$ cat src/rtl/pc_seq_pkg.sv
// Shared definitions for the program-counter fetch/branch sequencer.
package pc_seq_pkg;

  localparam int SEQ_PC_W     = 8;
  localparam int SEQ_CNT_W    = 16;
  localparam int SEQ_MAX_WAIT = 15;

  typedef enum logic [1:0] {
    ST_IDLE   = 2'b00,
    ST_FETCH  = 2'b01,
    ST_HALTED = 2'b10,
    ST_FAULT  = 2'b11
  } seq_state_t;

  // PC command encodings: pc_next = pc + 1 + (mask & ofs).
  // HOLD relies on 1 + all-ones wrapping to zero.
  localparam logic [7:0] CMD_HOLD_MASK = 8'hFF;
  localparam logic [7:0] CMD_HOLD_OFS  = 8'hFF;
  localparam logic [7:0] CMD_ADV       = 8'h00;

endpackage

$ cat src/rtl/pc_sequencer_if.sv
// Bus between the sequencer, the instruction memory / decode side and the PC.
interface pc_sequencer_if #(
  parameter int PC_W = 8
);

  logic            imem_req;
  logic            imem_ack;
  logic            stall;
  logic            halt;
  logic            branch_taken;
  logic [PC_W-1:0] branch_offset;
  logic            pc_startup;
  logic [PC_W-1:0] pc_control;
  logic [PC_W-1:0] jump_offset;

  modport master (
    output imem_req, pc_startup, pc_control, jump_offset,
    input  imem_ack, stall, halt, branch_taken, branch_offset
  );

  modport slave (
    input  imem_req, pc_startup, pc_control, jump_offset,
    output imem_ack, stall, halt, branch_taken, branch_offset
  );

endinterface

$ cat src/rtl/pc_sequencer.sv
// Fetch/branch controller driving the program counter command inputs.
//
// state   | meaning
// --------+-------------------------------------------------------------
// IDLE    | PC held in clear, no fetch, retired count cleared
// FETCH   | requesting imem at pc; advance / branch / hold per accept
// HALTED  | HALT retired, PC frozen until run drops
// FAULT   | imem never acked within MAX_WAIT cycles, PC frozen
module pc_sequencer
  import pc_seq_pkg::*;
#(
  parameter int PC_W     = SEQ_PC_W,
  parameter int CNT_W    = SEQ_CNT_W,
  parameter int MAX_WAIT = SEQ_MAX_WAIT
) (
  input  logic                 clk,
  input  logic                 startup_n,
  input  logic                 run,
  pc_sequencer_if.master       bus,
  output logic [1:0]           state,
  output logic                 fault,
  output logic [CNT_W-1:0]     retired
);

  localparam logic [7:0] WAIT_LAST = 8'(MAX_WAIT - 1);

  seq_state_t state_q;
  logic [7:0] wait_cnt;
  logic       accept;

  // Command widths follow PC_W; each command bit pattern is uniform.
  logic [PC_W-1:0] hold_mask;
  logic [PC_W-1:0] hold_ofs;
  logic [PC_W-1:0] adv_cmd;

  assign hold_mask = {PC_W{CMD_HOLD_MASK[0]}};
  assign hold_ofs  = {PC_W{CMD_HOLD_OFS[0]}};
  assign adv_cmd   = {PC_W{CMD_ADV[0]}};

  assign accept = (state_q == ST_FETCH) & bus.imem_ack & ~bus.stall;
  assign state  = state_q;
  assign fault  = (state_q == ST_FAULT);

  // PC command and fetch request, decoded from registered state so that an
  // async reset drops imem_req and forces pc_startup without waiting a clock.
  always_comb begin
    bus.pc_startup  = 1'b0;
    bus.imem_req    = 1'b0;
    bus.pc_control  = adv_cmd;
    bus.jump_offset = adv_cmd;
    unique case (state_q)
      ST_IDLE: begin
        bus.pc_startup = 1'b1;
      end
      ST_FETCH: begin
        bus.imem_req = 1'b1;
        if (accept && !bus.halt && bus.branch_taken) begin
          bus.pc_control  = hold_mask;
          bus.jump_offset = bus.branch_offset;
        end else if (accept && !bus.halt) begin
          bus.pc_control  = adv_cmd;
          bus.jump_offset = adv_cmd;
        end else begin
          bus.pc_control  = hold_mask;
          bus.jump_offset = hold_ofs;
        end
      end
      default: begin
        bus.pc_control  = hold_mask;
        bus.jump_offset = hold_ofs;
      end
    endcase
  end

  // Sequencer state, fetch-timeout counter and retired-instruction counter.
  always_ff @(posedge clk or negedge startup_n) begin
    if (!startup_n) begin
      state_q  <= ST_IDLE;
      wait_cnt <= 8'd0;
      retired  <= '0;
    end else begin
      unique case (state_q)
        ST_IDLE: begin
          wait_cnt <= 8'd0;
          retired  <= '0;
          if (run) state_q <= ST_FETCH;
        end
        ST_FETCH: begin
          if (accept) retired <= retired + CNT_W'(1);
          // A present ack, even if stalled, proves imem is alive.
          if (bus.imem_ack) begin
            wait_cnt <= 8'd0;
          end else if (wait_cnt == WAIT_LAST) begin
            wait_cnt <= 8'd0;
            state_q  <= ST_FAULT;
          end else begin
            wait_cnt <= wait_cnt + 8'd1;
          end
          if (accept && bus.halt) state_q <= ST_HALTED;
        end
        ST_HALTED, ST_FAULT: begin
          wait_cnt <= 8'd0;
          if (!run) state_q <= ST_IDLE;
        end
        default: begin
          state_q <= ST_IDLE;
        end
      endcase
    end
  end

endmodule
$ cat src/flat_wrapper.sv
// flat-port wrapper written by rule: the top's interface ports become plain ports
module pc_sequencer_flat import pc_seq_pkg::*;
#(
  parameter int PC_W     = SEQ_PC_W,
  parameter int CNT_W    = SEQ_CNT_W,
  parameter int MAX_WAIT = SEQ_MAX_WAIT
)
  (clk, startup_n, run, state, fault, retired, bus_imem_req, bus_pc_startup, bus_pc_control, bus_jump_offset, bus_imem_ack, bus_stall, bus_halt, bus_branch_taken, bus_branch_offset);
  pc_sequencer_if #(.PC_W(PC_W)) bus_i ();
  input  logic clk;
  input  logic startup_n;
  input  logic run;
  output logic [1:0] state;
  output logic fault;
  output logic [CNT_W-1:0] retired;
  output wire logic [$bits(bus_i.imem_req)-1:0] bus_imem_req;
  output wire logic [$bits(bus_i.pc_startup)-1:0] bus_pc_startup;
  output wire logic [$bits(bus_i.pc_control)-1:0] bus_pc_control;
  output wire logic [$bits(bus_i.jump_offset)-1:0] bus_jump_offset;
  input wire logic [$bits(bus_i.imem_ack)-1:0] bus_imem_ack;
  input wire logic [$bits(bus_i.stall)-1:0] bus_stall;
  input wire logic [$bits(bus_i.halt)-1:0] bus_halt;
  input wire logic [$bits(bus_i.branch_taken)-1:0] bus_branch_taken;
  input wire logic [$bits(bus_i.branch_offset)-1:0] bus_branch_offset;
  assign bus_imem_req = bus_i.imem_req;
  assign bus_pc_startup = bus_i.pc_startup;
  assign bus_pc_control = bus_i.pc_control;
  assign bus_jump_offset = bus_i.jump_offset;
  assign bus_i.imem_ack = bus_imem_ack;
  assign bus_i.stall = bus_stall;
  assign bus_i.halt = bus_halt;
  assign bus_i.branch_taken = bus_branch_taken;
  assign bus_i.branch_offset = bus_branch_offset;
  pc_sequencer #(.PC_W(PC_W), .CNT_W(CNT_W), .MAX_WAIT(MAX_WAIT)) u_core (.clk(clk), .startup_n(startup_n), .run(run), .bus(bus_i), .state(state), .fault(fault), .retired(retired));
endmodule
$ cat config.mk
export PLATFORM = asap7
export DESIGN_NAME = pc_sequencer_flat
export DESIGN_NICKNAME = d
export VERILOG_FILES = /design/src/rtl/pc_seq_pkg.sv /design/src/rtl/pc_sequencer_if.sv /design/src/rtl/pc_sequencer.sv /design/src/flat_wrapper.sv
export SDC_FILE = /design/constraint.sdc
export NUM_CORES = 1
export LEC_CHECK = 0
export BUFFER_PORTS_ARGS = -buffer_cell BUFx2_ASAP7_75t_R
export CAP_MARGIN = 30
export CORE_ASPECT_RATIO = 0.5
export CORE_UTILIZATION = 45
export CORNER = BC
export CTS_BUF_LIST = BUFx8_ASAP7_75t_R BUFx16f_ASAP7_75t_R
export DETAILED_ROUTE_END_ITERATION = 8
export GPL_TIMING_DRIVEN = 0
export PLACE_DENSITY = 0.72
export SYNTH_ARGS = -nofsm -noshare
export SYNTH_HDL_FRONTEND = slang
export SYNTH_SLANG_ARGS = --single-unit
$ cat constraint.sdc
# times in ps, capacitances in fF
create_clock -name clk -period 370 [get_ports clk]
set_input_delay 55.5 -clock clk [delete_from_list [all_inputs] [get_ports clk]]
set_output_delay 55.5 -clock clk [all_outputs]
set_load 2 [all_outputs]
Word level (Yosys, flattened, before mapping)
Cells that the tools add are included.

cells by class
  $mul = 0
  bitwise gates (word level) = 3
  equality and inequality tests = 9
  multiplexer cells = 18
  div/mod/pow operators = 0
  shift-type cells = 0
  $lt $le $gt $ge = 0
  reduce and logical (&&, ||, !) cells = 10
  add/subtract/negate cells = 2

operators by type and width
  kind                   count
  $pmux 8 s2             3
  $mux 8                 5
  $pmux 16 s2            1
  $add 16x1->16 const B  1
  $mux 16                1
  $mux 2                 5
  $add 8x1->8 const B    1
  $eq 8x4->1 const B     1
  $ne 3x3->1 const B     2
  $pmux 2 s3             1
  $eq 2x2->1 const B     2
  $ne 2x2->1 const B     2
  $reduce_and 4->1       1
  $logic_and 1x1->1      3
  $reduce_or 3->1        1
  $and 1x1->1            2
  $eq 2x1->1 const B     1
  $logic_not 2->1        1
  $mux 1                 2
  $ne 2x1->1 const B     1
  $reduce_and 2->1       1
  $reduce_bool 2->1      1
  $reduce_or 2->1        1
  $logic_not 1->1        1
  $not 1->1              1

word-level totals
  output and inout bits = 37
  bits in latches = 0
  memories kept = 0
  memory bits (read-only) = 0
  RAM bits = 0
  register bits = 26

Longest topological paths before layout
Gate-level depths: netlist of the first run.

  depth after elaboration = 7
  gate-level depth with buffers = 7

Worst setup path after synthesis of the first run
OpenSTA, ideal clock, no wires.

  path kind = flip-flop to output port
  start = reg u_core.state_q[1] (netlist: u_core.state[1])
  end = out bus_pc_control[1]
  path buffers = 4
  data arrival time = 174.6 ps
  cell stages (with the launch flop) = 8
  required time = 314.5 ps
  setup slack = 139.9 ps
  cell sequence = DFFASRHQNx1 -> BUFx4f -> INVx2 -> OR5x1 -> BUFx3 -> OA21x2 -> BUFx4f -> BUFx2

on the way
  cells in the longest elaborated chain, start to end = 7
  elaborated cells on any way between the ends = 9
  those cells by class = eq/ne: 1; mux: 3; bitwise: 2; reduce/logical: 3

ends and longest elaborated chain
  what                                                RTL line                                text
  start, declared                                     pc_sequencer.sv:27                      seq_state_t state_q;
  start signal, assigned                              pc_sequencer.sv:78                      state_q <= ST_IDLE;
  start signal, assigned                              pc_sequencer.sv:86                      if (run) state_q <= ST_FETCH;
  start signal, assigned                              pc_sequencer.sv:95                      state_q <= ST_FAULT;
  $eq 2x1->1                                          pc_sequencer.sv:40, pc_sequencer.sv:51
  $and 1x1->1 (2 in a row)                            pc_sequencer.sv:40                      assign accept = (state_q == ST_FETCH) & bus.imem_ack & ~bus.stall;
  $logic_and 1x1->1                                   pc_sequencer.sv:57, pc_sequencer.sv:60
  $mux 8 / $logic_and 1x1->1 (equally long branches)  pc_sequencer.sv:60, pc_sequencer.sv:57
  $mux 8                                              pc_sequencer.sv:57                      if (accept && !bus.halt && bus.branch_taken) begin
  $pmux 8 s2 *                                        pc_sequencer.sv:51                      unique case (state_q)
  end, declared                                       flat_wrapper.sv:18                      output wire logic [$bits(bus_i.pc_control)-1:0] bus_pc_control;

Mark *: on every way between the ends. The rest lies on a longest branch, timed or not.

Final worst setup path of the first run
  start = reg u_core.state_q[1] (netlist: u_core.state[1])
  end = out bus_jump_offset[0]

on the way
  cells in the longest elaborated chain, start to end = 7
  elaborated cells on any way between the ends = 9
  those cells by class = eq/ne: 1; mux: 3; bitwise: 2; reduce/logical: 3

ends and longest elaborated chain
  what                                                RTL line                                text
  $eq 2x1->1                                          pc_sequencer.sv:40, pc_sequencer.sv:51
  $and 1x1->1 (2 in a row)                            pc_sequencer.sv:40
  $logic_and 1x1->1                                   pc_sequencer.sv:57, pc_sequencer.sv:60
  $mux 8 / $logic_and 1x1->1 (equally long branches)  pc_sequencer.sv:60, pc_sequencer.sv:57
  $mux 8                                              pc_sequencer.sv:57
  $pmux 8 s2 *                                        pc_sequencer.sv:51
  end, declared                                       flat_wrapper.sv:19                      output wire logic [$bits(bus_i.jump_offset)-1:0] bus_jump_offset;

Marks and branches as above.

==> reports/metrics.yaml, run 1 <==
final_layout:
  area_growth_pct: 29.16
  final_nets: 260
  fin_area_um2: 29.06
  drive_gt1_share_pct: 43.03
  num_antenna_cells: 0
clock_tree:
  clockRootBuffer: "BUFx8"
  path_clk_slew_ps: 14
  postCtsSetupBuffers: 0
  ctsHoldBuffers: 0
  cts_tree: "done"
  numClockSinks: 26
  numCtsBuffers: 3
  clk_latency_ps: 35
  cts.repair.resized: 0
  htreeDepth: 1
  cts_buffer_depth: 2
die:
  coreArea_um2: 48.29
  die_h_um: 7
  pin_count: 52
  die-area_um2: 83.99
  num_rows: 18
  die_w_um: 12.00
  start_util_pct: 46.59
routing:
  wl_um: 422
  drt-m2-wl_um: 154
  wl_m3_um: 209
  top_layer: "M5"
  m4_length_um: 22
  drtPass1Iterations: 3
  ant_nets: 0
  via_per_inst: 6.232
  drc: 0
  vias: 1745
  drt_iter0_drc: 56
  wire_per_inst_um: 1.507
logic_synthesis:
  syn_inst: 164
  ys_types: 29
  synthTopCellsByArea: "DFFASRHQNx1, AND3x1, OA21x2"
  synth_top_area_share_pct: 43.81
  synth_top_area_cell: "DFFASRHQNx1"
  synth_most_common_cell: "DFFASRHQNx1"
  netlist_area_um2: 22.50
  async_flop_share_pct: 100.0
  avgSynthCellArea_um2: 0.1372
  yosys_warnings: 1
  ys.flop_type: "DFFASRHQNx1"
  yosys_register_bits: 26
  synth_commonest_cells: "DFFASRHQNx1, INVx1, AND3x1"
  ys_seq_area_share_pct: 43.81
power_and_ir_drop:
  power.leakage_nw: 14.78
  powerDensity_nw_per_um2: 13790
  peakVddDrop_v: 0.007155
  power_mw: 0.4006
sta:
  clock_skew_ps: 1.737
  finalCriticalPeriod_ps: 288.0
  slew_viol_final: 0
  fmax_ghz: 3.472
  final_hold_viol_count: 0
  final.setup.tns_ps: 0
  setup_viol: 0
  rsz0062_at_grt: "false"
  fin_crit_sh_pct: 77.84
  tightest_slew_ps: 82.55
  relSlewSlack_pct: 74.20
flow_run:
  maxCapViolCount: 0
setup_path:
  cp_max_fo: 16
  worstPathArrival_ps: 233
  start_kind: "register"
  required_ps: 315
  crit_type: "reg -> out"
  critPathCaptureType: "output port"
  r2r_cells: 6
grt:
  overflow: 0
  grt_pass1_vias: 1717
  grt_max_degree: 27
  grt_first_pass_wirelength_um: 713
  grtUsageTotal_pct: 6.268
run_status:
  outcome: "complete, no violations"
placed_design:
  gp_congestion: 0.5330
  hpwl_um: 336.8
  numPortBuffers: 51
  placed_area_um2: 28.36
worst_hold_path:
  hold_path_class: "in -> async"
## critical path, stage by stage, from the launching register on
cell,delay (ps)
DFFASRHQNx1,42
BUFx4f,18
INVx2,14
OR5x1,32
BUFx3,19
OA21x2,19
BUFx4f,19
OA21x2,16
BUFx2,15
## cell usage in the layout, fill, tap and decap left out
master        n
BUFx2        59
DFFASRHQNx1  26
TIEHIx1      26
INVx1        20
AND3x1       13
OR3x1        11
OA21x2       10
AND2x2        8
OAI21x1       8
NAND2x1       7
OR4x1         7
NOR2x1        6
OA211x2       5
AO21x1        5
BUFx8         4
BUFx4f        3
OR2x2         3
AOI21x1       3
XNOR2x2       3
BUFx3         2
OR5x1         2
AND4x1        2
XOR2x2        2
OR4x2         2
AO22x1        2
INVx5         1
INVx2         1
OR2x6         1
BUFx6f        1
NOR3x1        1
## registers in the layout, indices dropped and copies added, names as in the netlist
| signal | flops |
|---|---|
| u_core.retired | 16 |
| u_core.wait_cnt | 8 |
| u_core.state | 2 |
## worst paths after layout
kind | from | endpoint | slack [ps]
max | u_core.state[1] | bus_jump_offset[0] | 82
max reg2reg | u_core.retired[5] | u_core.retired[15] | 164
min reg2reg | u_core.retired[15] | u_core.retired[15] | 49
min | startup_n | u_core.retired[6] | 32
max in group asynchronous | startup_n | u_core.retired[11] | 322
min in group clk | run | u_core.state[1] | 36
## kinds of logic after synthesis
kind of cell / count (synthesis) / synth area share, %
AOI/OAI and AO/OA: 33 / 15.94
xor gates and xnor gates: 5 / 3.564
DFF: 26 / 43.81
other: 1 / 0.1944
and+or+nand+nor: 63 / 26.31
buffers and inverters: 36 / 10.17
## stage by stage
step / setup slack, ps / utilization [%] / hold slack [ps] / cells
after floorplan: 139.9 / - / 38.60 / 189
after global placement: 114.8 / 58.73 / 48.08 / 276
after detailed placement: 113.1 / 58.73 / 48.95 / 276
after CTS: 82.69 / 60.18 / 33.49 / 280
after global routing: 73.85 / 60.18 / 34.29 / 280
final: 81.98 / 60.18 / 31.72 / 280
## cell type report
cell class	instances	area (µm²)
Fill cell	289	19.23
Multi-Input combinational cell	101	10.31
Sequential cell	26	9.856
Timing Repair Buffer	51	3.718
Buffer	14	1.254
Tie cell	26	1.137
Tap cell	36	1.050
Inverter	22	1.035
Clock buffer	4	0.6998
## where the power goes
part	total [mW]	leakage, nW	internal [mW]	switching, mW
logic	0.228	11.5	0.115	0.113
registers	0.0907	2.64	0.0794	0.0113
clock network	0.0822	0.609	0.0490	0.0332
## routing by layer
metal	up-vias	track usage, %
M1	681	-
M2	922	13.03
M3	93	12.73
M4	49	1.302
M5	0	3.766
M6	0	0
M7	-	0
Power figures use the tool's default switching activity.
==> run 2, diff against run 1 <==
--- a/config.mk
+++ b/config.mk
@@ -5,6 +5,7 @@
 export SDC_FILE = /design/constraint.sdc
 export NUM_CORES = 1
 export LEC_CHECK = 0
+export ABC_AREA = 1
 export BUFFER_PORTS_ARGS = -buffer_cell BUFx2_ASAP7_75t_R
 export CAP_MARGIN = 30
 export CORE_ASPECT_RATIO = 0.5
@@ -13,7 +14,7 @@
 export CTS_BUF_LIST = BUFx8_ASAP7_75t_R BUFx16f_ASAP7_75t_R
 export DETAILED_ROUTE_END_ITERATION = 8
 export GPL_TIMING_DRIVEN = 0
-export PLACE_DENSITY = 0.72
+export PLACE_DENSITY = 0.73
 export SYNTH_ARGS = -nofsm -noshare
 export SYNTH_HDL_FRONTEND = slang
 export SYNTH_SLANG_ARGS = --single-unit
==> constraint.sdc (replaced) <==
# times in ps, capacitances in fF
create_clock -name clk -period 260 [get_ports clk]
set_input_delay 39 -clock clk [delete_from_list [all_inputs] [get_ports clk]]
set_output_delay 39 -clock clk [all_outputs]
set_load 2 [all_outputs]
==> run 2 against run 1 <==
Combinational power up 110%. Via count up 8.6%. Register-to-register slack worse by 120 ps. First-iteration DRC count down 64%. Count of clock-buffer cells in the layout down 1. Sequential share of layout area down 4.0 points. Clock skew about the same. Critical path depth unchanged. Synthesized area up 15%. Critical path type unchanged. Critical endpoint is now bus_jump_offset[1]. Highest routed layer unchanged.
==> reports/metrics.yaml, run 2 <==
final_layout:
  num_antenna_cells: 0  # unchanged
  multi_input_area_um2: 13.43  # was 10.31 µm²
  largest_reg_flops: 16  # unchanged
  final_cell_mix: "BUFx2, INVx1, NOR2x1, NAND2x1"  # was BUFx2, DFFASRHQNx1, TIEHIx1, INVx1, AND3x1
  regMostFlops: "u_core.retired"  # unchanged
  final_util_pct: 60.15  # was 60.18%
  area_growth_pct: 27.06  # was 29.16%
  seqCellArea_um2: 9.856  # unchanged
  final_nets: 313  # was 260
  fillers: 320  # was 289
  mostFrequentLayoutCell: "BUFx2"  # unchanged
  drive_gt1_share_pct: 33.33  # was 43.03%
sta:
  fin_crit_sh_pct: 96.16
  fin_ws_ps: 9.985  # was 81.98 ps
  relSlewSlack_pct: 70.81  # was 74.20%
  rsz0062_at_grt: "false"  # unchanged
  finalCriticalPeriod_ps: 250.0
  final_hold_viol_count: 0  # unchanged
  slew_viol_final: 0  # unchanged
  fmax_ghz: 4.000
  tightest_slew_ps: 93.40  # was 82.55 ps
  final.setup.tns_ps: 0  # unchanged
  setup_viol: 0  # unchanged
  clock_skew_ps: 1.748  # was 1.737 ps
grt:
  grt_first_pass_wirelength_um: 785  # was 713 µm
  overflow: 0  # unchanged
  grt_pass1_vias: 1891  # was 1717
  grtUsageTotal_pct: 6.408  # was 6.268%
  grt_max_degree: 27  # unchanged
setup_path:
  critPathCaptureType: "output port"  # unchanged
  cpMaxStageDelayCell: "DFFASRHQNx1"  # unchanged
  worstPathArrival_ps: 211  # was 233 ps
  crit-reg2reg-launch: "u_core.state[1]"  # was u_core.retired[5]
  startpoint: "u_core.state[1]"  # unchanged
  required_ps: 221  # was 315 ps
  cp_max_fo: 16  # unchanged
  max_stage_delay_ps: 42  # about the same
  path_buf_inv: 3  # was 5
  crit_family: "buffers and inverters"  # unchanged
  start_kind: "register"  # unchanged
  crit_type: "reg -> out"  # unchanged
  path_cells: "BUFx4f, NAND3x2, NOR2x2, NAND2x2, OAI21x1, INVx3, OA21x2, BUFx2"  # was BUFx4f, INVx2, OR5x1, BUFx3, OA21x2, BUFx4f, OA21x2, BUFx2
routing:
  wire_per_inst_um: 1.382  # was 1.507 µm
  wl_m3_um: 229  # was 209 µm
  m4_length_um: 21  # was 22 µm
  via_per_inst: 5.657  # was 6.232
  vias: 1895  # was 1745
  drt-m2-wl_um: 174  # was 154 µm
  wl_um: 463  # was 422 µm
  drc: 0  # unchanged
  ant_nets: 0  # unchanged
  drt_iter0_drc: 20  # was 56
  drtPass1Iterations: 4  # was 3
logic_synthesis:
  avgSynthCellArea_um2: 0.1225  # was 0.1372 µm²
  syn_inst: 212  # was 164
  synth_most_common_cell: "INVx1"  # was DFFASRHQNx1
  synth_commonest_cells: "INVx1, NOR2x1, NAND2x1"  # was DFFASRHQNx1, INVx1, AND3x1
  ys_types: 24  # was 29
  async_flop_share_pct: 100.0  # unchanged
  netlist_area_um2: 25.97  # was 22.50 µm²
  synth_top_area_cell: "DFFASRHQNx1"  # unchanged
  ys.flop_type: "DFFASRHQNx1"  # unchanged
  yosys_warnings: 1  # unchanged
  yosys_register_bits: 26  # unchanged
  synth_top_area_share_pct: 37.96  # was 43.81%
  ys_seq_area_share_pct: 37.96  # was 43.81%
  synthTopCellsByArea: "DFFASRHQNx1, NOR2x1, NAND2x1"  # was DFFASRHQNx1, AND3x1, OA21x2
die:
  die_w_um: 12.74  # was 12.00 µm
  num_rows: 19  # was 18
  die-area_um2: 93.92  # was 83.99 µm²
  coreArea_um2: 54.85  # was 48.29 µm²
  pin_count: 52  # unchanged
  start_util_pct: 47.34  # was 46.59%
  die_h_um: 7.371  # was 7 µm
placed_design:
  hpwl_um: 385.7  # was 336.8 µm
  gp_congestion: 0.5290  # was 0.5330
  numPortBuffers: 51  # unchanged
  place_ws_ps: 14.99  # was 113.1 ps
clock_tree:
  numCtsBuffers: 3  # unchanged
  clockRootBuffer: "BUFx8"  # unchanged
  path_clk_slew_ps: 14  # about the same
  numClockSinks: 26  # unchanged
  clk_latency_ps: 36  # was 35 ps
  ctsHoldBuffers: 0  # unchanged
  cts_buffer_depth: 2  # unchanged
  htreeDepth: 1  # unchanged
  cts_tree: "done"  # unchanged
power_and_ir_drop:
  power.leakage_nw: 16.10  # was 14.78 nW
  peakVddDrop_v: 0.006206  # was 0.007155 V
  powerDensity_nw_per_um2: 21280  # was 13790 nW/µm²
worst_hold_path:
  hold_path_class: "in -> async"  # unchanged
flow_run:
  maxCapViolCount: 0  # unchanged
run_status:
  outcome: "complete, no violations"  # unchanged
==> run 2: cell types whose count changed after synthesis, moves of 4 or more <==
cell,before,now
AND2x2,8,4
AND3x1,13,8
AOI21x1,3,9
INVx1,20,38
NAND2x1,7,32
NAND2x2,0,4
NOR2x1,6,37
OA211x2,5,0
OAI21x1,8,14
OR3x1,11,1
OR4x1,7,1
==> run 2: what timing repair did <==
action,in CTS,in global routing
cloned,0,0
pin swaps,1,1
setup buffers,2,3
resized for setup,2,0
setup endpoints to repair,16,3
==> run 2: worst register-to-register path, stage by stage, from the launching register on <==
cell         delay, ps
DFFASRHQNx1         42
BUFx4f              21
NAND3x2             22
BUFx3               17
OAI21x1             28
INVx4               18
NOR2x2              23
NAND2x2             16
NAND2x1              9
NOR2x1               8
==> run 2: final timing paths <==
path                       cells after the start                  to  slack (ps)
max reg2reg                                    9   u_core.retired[9]          45
max in group asynchronous                      1     u_core.state[0]         225
min                                            1  u_core.wait_cnt[7]          13
min in group clk                               4     u_core.state[0]          28
max                                            8  bus_jump_offset[1]          10
min reg2reg                                    1  u_core.retired[12]          43
==> run 2: per-layer routing <==
layer	track usage, %	part of all wire, %	vias up
M5	2.930	8.2	0
M2	13.31	38	986
M4	1.846	4.5	49
M7	0	0	-
M1	-	-	780
M3	13.35	49	80
M6	0	0	0
==> run 2: logic make-up after synthesis <==
logic type,count (synthesis),synth area share (%)
simple gates,93,34.42
buf+inv,52,10.39
flops,26,37.96
compound gates,39,16.45
other cells,1,0.1684
xor+xnor,1,0.6176
==> run 2: area by class of cell <==
class / instances / share of cell area (%)
multi-input cells: 133 / 40.70
flip-flops and latches: 26 / 29.87
repair buffers: 56 / 12.59
inverters: 43 / 6.098
tie cells: 26 / 3.447
well taps: 38 / 3.358
plain buffers: 9 / 2.121
clock buffers: 3 / 1.591
clock inverters: 1 / 0.2209
==> run 2: through the flow <==
step | cells | instance area (µm²) | power [mW] | hold slack, ps
finish | 335 | 32.99 | 0.7021 | 12.67
global route | 335 | 32.99 | 0.7307 | 16.58
CTS | 332 | 32.73 | 0.7034 | 15.87
detailed placement | 326 | 31.89 | 0.5897 | 43.30
global placement | 326 | 31.89 | 0.5849 | 42.46
floorplan | 237 | 27.06 | 0.4667 | 22.10
==> run 2: power by group <==
part / internal (mW) / switching [mW] / leakage [nW]
logic: 0.203 / 0.266 / 13.0
registers: 0.114 / 0.0138 / 2.64
clock network: 0.0546 / 0.0505 / 0.506
total: 0.371 / 0.331 / 16.1
